### config.mk
export PLATFORM = ihp-sg13g2
export DESIGN_NAME = csc_matrix_pipe
export DESIGN_NICKNAME = d
export VERILOG_FILES = /design/src/rtl/csc_pkg.sv /design/src/rtl/csc_row_mac.sv /design/src/rtl/csc_matrix_pipe.sv
export SDC_FILE = /design/constraint.sdc
export NUM_CORES = 2
export LEC_CHECK = 0
export BUFFER_PORTS_ARGS = -buffer_cell sg13g2_buf_4
export CORE_ASPECT_RATIO = 1.1
export CORE_MARGIN = 18
export CORE_UTILIZATION = 40
export CTS_BUF_LIST = sg13g2_buf_16
export DETAILED_ROUTE_END_ITERATION = 8
export GPL_ROUTABILITY_DRIVEN = 1
export HOLD_SLACK_MARGIN = 0.15
export PLACE_DENSITY = 0.63
export SYNTH_ARGS = -nofsm -noshare
export SYNTH_HDL_FRONTEND = slang
export SYNTH_SLANG_ARGS = --single-unit
### constraint.sdc
create_clock -name clk -period 4.28 [get_ports clk]
set_input_delay 0.214 -clock clk [delete_from_list [all_inputs] [get_ports clk]]
set_output_delay 0.214 -clock clk [all_outputs]
set_load 0.005 [all_outputs]
### src/rtl/csc_pkg.sv
// Shared constants for the colour-space converter: BT.601 defaults,
// the configuration address map and the rounding helper.
package csc_pkg;

    localparam int NUM_COEF = 9;
    localparam int NUM_OFF  = 3;

    // Configuration address map: row-major coefficients, then per-row offsets.
    typedef enum logic [3:0] {
        COEF0 = 4'd0,
        COEF1 = 4'd1,
        COEF2 = 4'd2,
        COEF3 = 4'd3,
        COEF4 = 4'd4,
        COEF5 = 4'd5,
        COEF6 = 4'd6,
        COEF7 = 4'd7,
        COEF8 = 4'd8,
        OFF0  = 4'd9,
        OFF1  = 4'd10,
        OFF2  = 4'd11
    } cfg_addr_e;

    // BT.601 RGB->YCbCr in Q1.17, offsets in integer output units.
    localparam int DEF_COEF [NUM_COEF] = '{
         39164,  76926,  14982,
        -22138, -43398,  65536,
         65536, -54906, -10630
    };
    localparam int DEF_OFF [NUM_OFF] = '{0, 128, 128};

    // Half an LSB of the integer result, added before truncation (round half up).
    function automatic int round_const(input int frac);
        return (frac > 0) ? (1 << (frac - 1)) : 0;
    endfunction

endpackage

### src/rtl/csc_row_mac.sv
// One output row of the matrix: multiply, sum/round, offset/clamp (S2..S4).
module csc_row_mac
    import csc_pkg::*;
#(
    parameter int DATA_W    = 8,
    parameter int OUT_W     = 8,
    parameter int COEF_W    = 18,
    parameter int COEF_FRAC = 17,
    parameter int OFF_W     = 10
) (
    input  logic                   clk,
    input  logic                   reset,
    input  logic [2:0][DATA_W:0]   x_i,
    input  logic [2:0][COEF_W-1:0] coef_i,
    input  logic [OFF_W-1:0]       off_i,
    output logic [OUT_W-1:0]       y_o
);

    localparam int PROD_W = DATA_W + 1 + COEF_W;
    localparam int SUM_W  = PROD_W + 2;
    localparam int RES_W  = SUM_W - COEF_FRAC;
    localparam int ACC_W  = ((RES_W > OFF_W) ? RES_W : OFF_W) + 1;
    localparam logic signed [SUM_W-1:0] RND   = SUM_W'(round_const(COEF_FRAC));
    localparam logic signed [ACC_W-1:0] MAX_V = ACC_W'((1 << OUT_W) - 1);

    logic signed [PROD_W-1:0] prod_q [3];
    logic signed [OFF_W-1:0]  off2_q, off3_q;
    logic signed [SUM_W-1:0]  sum_d;
    logic signed [RES_W-1:0]  res_q;
    logic signed [ACC_W-1:0]  acc_d;
    logic [OUT_W-1:0]         y_d, y_q;

    // S2: three signed products; the offset rides along with the pixel
    always_ff @(posedge clk) begin
        for (int k = 0; k < 3; k++)
            prod_q[k] <= PROD_W'($signed(x_i[k])) * PROD_W'($signed(coef_i[k]));
        off2_q <= $signed(off_i);
    end

    // S3 combinational: sum with guard bits plus the half-LSB rounding term
    always_comb begin
        sum_d = SUM_W'(prod_q[0]) + SUM_W'(prod_q[1]) + SUM_W'(prod_q[2]) + RND;
    end

    // S3: drop the fraction with an arithmetic shift (floor after +0.5)
    always_ff @(posedge clk) begin
        res_q  <= RES_W'(sum_d >>> COEF_FRAC);
        off3_q <= off2_q;
    end

    // S4 combinational: add offset and clamp to the unsigned output range
    always_comb begin
        acc_d = ACC_W'(res_q) + ACC_W'(off3_q);
        y_d   = acc_d[OUT_W-1:0];
        if (acc_d[ACC_W-1])
            y_d = '0;
        else if (acc_d > MAX_V)
            y_d = '1;
    end

    // S4: output register, cleared on reset so oData reads zero
    always_ff @(posedge clk or negedge reset) begin
        if (!reset) y_q <= '0;
        else        y_q <= y_d;
    end

    assign y_o = y_q;

endmodule

### src/rtl/csc_matrix_pipe.sv
// Pipelined 3x3 colour-space converter with shadow/active coefficient
// banks that swap only on a frame boundary, plus frame-done tracking.
module csc_matrix_pipe
    import csc_pkg::*;
#(
    parameter int DATA_W       = 8,
    parameter int OUT_W        = 8,
    parameter int COEF_W       = 18,
    parameter int COEF_FRAC    = 17,
    parameter int OFF_W        = 10,
    parameter int FRAME_PIXELS = 307200
) (
    input  logic                  clk,
    input  logic                  reset,
    input  logic                  iValid,
    input  logic [3*DATA_W-1:0]   iData,
    input  logic                  iCfgWe,
    input  logic [3:0]            iCfgAddr,
    input  logic [COEF_W-1:0]     iCfgData,
    input  logic                  iCfgCommit,
    output logic [3*OUT_W-1:0]    oData,
    output logic                  oValid,
    output logic                  oDone,
    output logic                  oCfgPending
);

    localparam int CNT_W = (FRAME_PIXELS > 1) ? $clog2(FRAME_PIXELS) : 1;
    localparam logic [CNT_W-1:0] CNT_LAST = CNT_W'(FRAME_PIXELS - 1);

    logic [NUM_COEF-1:0][COEF_W-1:0] act_coef_q, sh_coef_q, coef_s1_q;
    logic [NUM_OFF-1:0][OFF_W-1:0]   act_off_q, sh_off_q, off_s1_q;
    logic [2:0][DATA_W:0]            x_s1_q;
    logic [3:0]                      vld_q;
    logic [CNT_W-1:0]                in_cnt_q, in_cnt_d, out_cnt_q, out_cnt_d;
    logic                            pend_q, pend_d, swap;
    logic [2:0][OUT_W-1:0]           y;

    // Swap when a commit is outstanding and we sit on a frame boundary:
    // either the last pixel is being accepted or the pipe is idle at count 0.
    assign swap = (pend_q | iCfgCommit) &
                  ((iValid & (in_cnt_q == CNT_LAST)) | (~iValid & (in_cnt_q == '0)));

    // Next-state for commit flag and the two pixel counters
    always_comb begin
        pend_d    = pend_q;
        in_cnt_d  = in_cnt_q;
        out_cnt_d = out_cnt_q;
        if (swap)            pend_d = 1'b0;
        else if (iCfgCommit) pend_d = 1'b1;
        if (iValid)
            in_cnt_d = (in_cnt_q == CNT_LAST) ? '0 : in_cnt_q + CNT_W'(1);
        if (oValid)
            out_cnt_d = (out_cnt_q == CNT_LAST) ? '0 : out_cnt_q + CNT_W'(1);
    end

    // Control state: commit flag, counters and the valid shift register
    always_ff @(posedge clk or negedge reset) begin
        if (!reset) begin
            pend_q    <= 1'b0;
            in_cnt_q  <= '0;
            out_cnt_q <= '0;
            vld_q     <= '0;
        end else begin
            pend_q    <= pend_d;
            in_cnt_q  <= in_cnt_d;
            out_cnt_q <= out_cnt_d;
            vld_q     <= {vld_q[2:0], iValid};
        end
    end

    // Banks: writes land in shadow only; active is refreshed from the old
    // shadow contents on a swap edge, so a same-edge write waits for the next.
    always_ff @(posedge clk or negedge reset) begin
        if (!reset) begin
            for (int i = 0; i < NUM_COEF; i++) begin
                act_coef_q[i] <= COEF_W'(DEF_COEF[i]);
                sh_coef_q[i]  <= COEF_W'(DEF_COEF[i]);
            end
            for (int i = 0; i < NUM_OFF; i++) begin
                act_off_q[i] <= OFF_W'(DEF_OFF[i]);
                sh_off_q[i]  <= OFF_W'(DEF_OFF[i]);
            end
        end else begin
            if (swap) begin
                act_coef_q <= sh_coef_q;
                act_off_q  <= sh_off_q;
            end
            if (iCfgWe) begin
                for (int i = 0; i < NUM_COEF; i++)
                    if (iCfgAddr == 4'(int'(COEF0) + i)) sh_coef_q[i] <= iCfgData;
                for (int i = 0; i < NUM_OFF; i++)
                    if (iCfgAddr == 4'(int'(OFF0) + i)) sh_off_q[i] <= iCfgData[OFF_W-1:0];
            end
        end
    end

    // S1: zero-extended pixel plus a snapshot of the bank it must use
    always_ff @(posedge clk) begin
        for (int c = 0; c < 3; c++)
            x_s1_q[c] <= {1'b0, iData[(3-c)*DATA_W-1 -: DATA_W]};
        coef_s1_q <= act_coef_q;
        off_s1_q  <= act_off_q;
    end

    for (genvar r = 0; r < 3; r++) begin : g_row
        csc_row_mac #(
            .DATA_W    (DATA_W),
            .OUT_W     (OUT_W),
            .COEF_W    (COEF_W),
            .COEF_FRAC (COEF_FRAC),
            .OFF_W     (OFF_W)
        ) u_row (
            .clk    (clk),
            .reset  (reset),
            .x_i    (x_s1_q),
            .coef_i (coef_s1_q[3*r +: 3]),
            .off_i  (off_s1_q[r]),
            .y_o    (y[r])
        );
    end

    assign oData       = {y[0], y[1], y[2]};
    assign oValid      = vld_q[3];
    assign oDone       = vld_q[3] & (out_cnt_q == CNT_LAST);
    assign oCfgPending = pend_q;

endmodule

==> flow_metrics.env <==
export IMPL_seq_area_frac_synth_pct=27.7
export IMPL_drt_iter0_drc=5414
export IMPL_std_cell_rows=184
export IMPL_first_pass_grt_wire_length_um=565000
export IMPL_violations="max-fanout violations, negative setup slack"
export IMPL_max_fanout_on_critical_path=8
export IMPL_grt_max_degree=17
export IMPL_r2r_end="g_row[1].u_row.prod_q[0][33]"
export IMPL_avgViaCountPerCell=6.01
export IMPL_cp_data_arrival_time_ns=5.00
export IMPL_instances_no_fill=15100
export IMPL_reg2reg_from="x_s1_q[11]"
export IMPL_tightestPinTransition_ns=0.978
export IMPL_criticalPathCategory="flop to flop"
export IMPL_postRouteAntennaNets=0
export IMPL_whs_ns=0.182
export IMPL_design_die_area_sq_mm=0.491
export IMPL_final_layout_size_suffix_gt1_share_pct=5.69
export IMPL_placed_cells=14400
export IMPL_place_gp_congestion=0.484
export IMPL_post_synth_top_count_cell="sg13g2_nand2_1"
export IMPL_vias=91000
export IMPL_floorplan_tapcells=0
export IMPL_syn_mean_instance_area_sq_um=12.8
export IMPL_final_period_minus_worst_setup_slack_ns=4.69
export IMPL_areaGrowthSynthToFinish_pct=9.87
export IMPL_synthTopCellsByArea="sg13g2_dfrbpq_1, sg13g2_xnor2_1, sg13g2_nand2_1"
export IMPL_reg2reg_depth=52
export IMPL_yosysWarningCount=4
export IMPL_drt_wirelength_per_cell_um=25.3
export IMPL_crit_top_cell="sg13g2_buf_1"
export IMPL_gr_total_overflow=0
export IMPL_initial_core_util_pct=40.1
export IMPL_fanout_violations=1
export IMPL_die_width_um=670
export IMPL_netSwitchingPower_uw=3910
export IMPL_class_of_the_worst_hold_path="flop to flop"
export IMPL_port_buffers=77
export IMPL_first_global_vias=84100
export IMPL_crit_slowest_cell="sg13g2_dfrbpq_2"
export IMPL_pwr_share_seq_pct=56.6
export IMPL_clock_tree_from_tritoncts="done"
export IMPL_synth_top_area_cell="sg13g2_dfrbpq_1"
export IMPL_slew_headroom_pct=61.0
export IMPL_hold_end="vld_q[2]"
export IMPL_power_combinational_fraction_pct=4.5
export IMPL_ioPinCount=78
export IMPL_fp_dieH_um=733
export IMPL_endpoint_type_of_the_worst_setup_path="flop"
export IMPL_worst_ir_drop_vdd_v=0.0113
export IMPL_max_freq_ghz=0.213
export IMPL_timing_final_crit_share_pct=110
export IMPL_layout_filler_cells=27200
export IMPL_worst_slack_ns=-0.409
export IMPL_setup_worst_path_start_class="flop"
export IMPL_critPathMaxStageDelay_ns=0.21
export IMPL_endpoints_failing_hold=0
export IMPL_cts_buffers=174
export IMPL_nNetsFinal=15200
export IMPL_run_status="finished, violations left"
export IMPL_p_sw_share_pct=16.7
export IMPL_worst_ep_required_time_ns=4.59
export IMPL_detail_route_first_pass_iterations=5
export IMPL_numClockSinks=997
export IMPL_cell_area_after_synthesis_sq_mm=0.177
export IMPL_htree_num_levels=5
export IMPL_cp_startpoint="x_s1_q[11]"
export IMPL_hold_path_depth=0
export IMPL_synthFlopType="sg13g2_dfrbpq_1"
export IMPL_cap_viol_max_count=0
export IMPL_worst_skew_pair_late_latency_ns=0.45
export IMPL_ctsRootBufferMaster="sg13g2_buf_16"
export IMPL_grt_use_total_pct=9.52
export IMPL_hpwl_um=306000
export IMPL_r2r_setup_slack_ns=-0.41
export IMPL_worst_setup_skew_after_layout_ns=0.0196
export IMPL_grt_setup_unrepaired="true"
export IMPL_power_per_cell_area_mw_per_mm2=121
export IMPL_clkTransAtPathRegs_ns=0.03
export IMPL_timing_final_max_slew_violations=0
export IMPL_initial_antenna_violation_count=22
export IMPL_register_area_sq_mm=0.0489
export IMPL_synth_largest_type_area_fraction_pct=27.7
export IMPL_pwr_share_clk_pct=39.0
export IMPL_synth_lib_cells_used_distinct=38
export IMPL_yosys_register_bits=997
export IMPL_synth_cells_most_frequent="sg13g2_nand2_1, sg13g2_xnor2_1, sg13g2_o21ai_1"
export IMPL_p_int_uw=19600
export IMPL_multi_input_area_sq_mm=0.112
export IMPL_timing_hold_worst_start="vld_q[1]"
export IMPL_static_leakage_power_uw=16.3
export IMPL_number_of_failing_setup_endpoints_in_the_final_timing_report=6
export IMPL_number_of_instances_in_the_synthesized_netlist=13800
export IMPL_postRouteWirelength_um=382000
export IMPL_drc=0
export IMPL_placeableCoreArea_sq_mm=0.440
export IMPL_cts_root_to_sink_buffers=4
layer usage:
metal	wire (um)	up-vias	GRT usage [%]
Metal5	348	-	0.00679
Metal4	21500	32	0.383
Metal3	163000	2479	15.1
Metal2	197000	40800	23.4
Metal1	-	47700	-
worst max-delay path by stage:
| stage | end |
|---|---|
| 6_report | g_row[1].u_row.prod_q[0][33] |
| 5_1_grt | g_row[1].u_row.prod_q[0][33] |
| 4_1_cts | g_row[2].u_row.prod_q[0][51] |
| 3_5_place_dp | g_row[2].u_row.prod_q[0][20] |
| 3_3_place_gp | g_row[2].u_row.prod_q[0][78] |
| 2_1_floorplan | g_row[2].u_row.prod_q[0][51] |
metrics by stage:
| step | cell area [sq um] | total power, uW | worst slack, ns | utilization (%) | TNS, ns |
|---|---|---|---|---|---|
| final | 194000 | 23500 | -0.409 | 44.1 | -0.787 |
| after detailed placement | 179000 | 14300 | -0.157 | 40.7 | -1.62 |
| after global routing | 194000 | 24100 | -0.751 | 44.1 | -9.25 |
| after floorplan | 181000 | 14000 | 0.409 | - | 0 |
| after global placement | 179000 | 14300 | -0.148 | 40.7 | -0.476 |
| after CTS | 189000 | 23500 | -0.0854 | 43.0 | -0.216 |
worst max-delay path, delay by kind of cell (launching register included):
family	cells	cell delay (ns)
AO/OA/AOI/OAI	3	0.39
AND/OR/NAND/NOR	2	0.18
XOR/XNOR	3	0.42
buffers and inverters	44	3.32
flip-flops	1	0.21
cell families after synthesis:
| kind of cell | after synthesis | share of synthesized area, % |
|---|---|---|
| AOI/OAI and AO/OA | 3005 | 16.7 |
| xor gates and xnor gates | 2294 | 18.9 |
| muxes | 268 | 2.75 |
| DFF | 997 | 27.7 |
| buffers and inverters | 2014 | 9.56 |
| other | 1 | 0.00411 |
| and+or+nand+nor | 5258 | 24.5 |
state kept, by name, summed over array words and instances, names as in the netlist:
signal	flops
act_coef_q	162
act_off_q	30
coef_s1_q	162
g_row.u_row.off2_q	30
g_row.u_row.off3_q	30
g_row.u_row.prod_q	234
g_row.u_row.res_q	36
g_row.u_row.y_o	24
in_cnt_q	19
oCfgPending	1
off_s1_q	30
out_cnt_q	19
sh_coef_q	162
sh_off_q	30
vld_q	4
x_s1_q	24
area by class of cell:
type                       count  area share, %
inverter                     513           1.44
clock inverter                 1        0.00561
clock buffer                 177           4.14
antenna                        8         0.0224
tie                          546           2.04
timing repair buffer        2069           9.63
multi-input combinational  10800           57.5
sequential                   997           25.2
power groups by stage:
stage / combinational [uW] / clock (uW) / sequential, uW
floorplan: 650 / 0 / 13300
detailed placement: 943 / 0 / 13400
CTS: 997 / 9260 / 13300
finish: 1050 / 9150 / 13300
global placement: 934 / 0 / 13400
global route: 1160 / 9640 / 13300
cells in the final DEF (no fill, tap or decap), types with 24 or more instances in the layout:
cell type / Yosys / final
sg13g2_nand2_1: 2150 / 2106
sg13g2_xnor2_1: 1767 / 1767
sg13g2_buf_1: 1068 / 1561
sg13g2_o21ai_1: 1478 / 1478
sg13g2_dfrbpq_1: 997 / 959
sg13g2_nor2_1: 947 / 930
sg13g2_a21oi_1: 838 / 784
sg13g2_tiehi: 1 / 546
sg13g2_xor2_1: 527 / 527
sg13g2_inv_1: 513 / 511
sg13g2_and2_1: 416 / 407
sg13g2_nand2b_1: 392 / 390
sg13g2_or2_1: 378 / 377
sg13g2_a22oi_1: 335 / 335
sg13g2_mux2_1: 268 / 268
sg13g2_buf_2: 217 / 211
sg13g2_nor3_1: 210 / 195
sg13g2_a21o_1: 194 / 192
sg13g2_buf_16: 13 / 188
sg13g2_nand3_1: 185 / 185
sg13g2_nor2b_1: 185 / 177
sg13g2_a221oi_1: 146 / 146
sg13g2_buf_4: 110 / 131
sg13g2_nand3b_1: 126 / 126
sg13g2_nand4_1: 123 / 123
sg13g2_dlygate4sd3_1: 0 / 84
sg13g2_buf_8: 93 / 71
sg13g2_nand2_2: 26 / 70
sg13g2_a21oi_2: 14 / 68
sg13g2_dfrbpq_2: 0 / 38
sg13g2_nor4_1: 29 / 25
sg13g2_or3_1: 24 / 24
repair_timing:
item	CTS	global route
hold buffers	77	7
gates resized for setup	27	427
setup endpoints to repair	27	73
hold endpoints to repair	126	7
pin swaps	48	418
setup buffers	98	386
No activity file was read; power rests on OpenSTA's default activity.
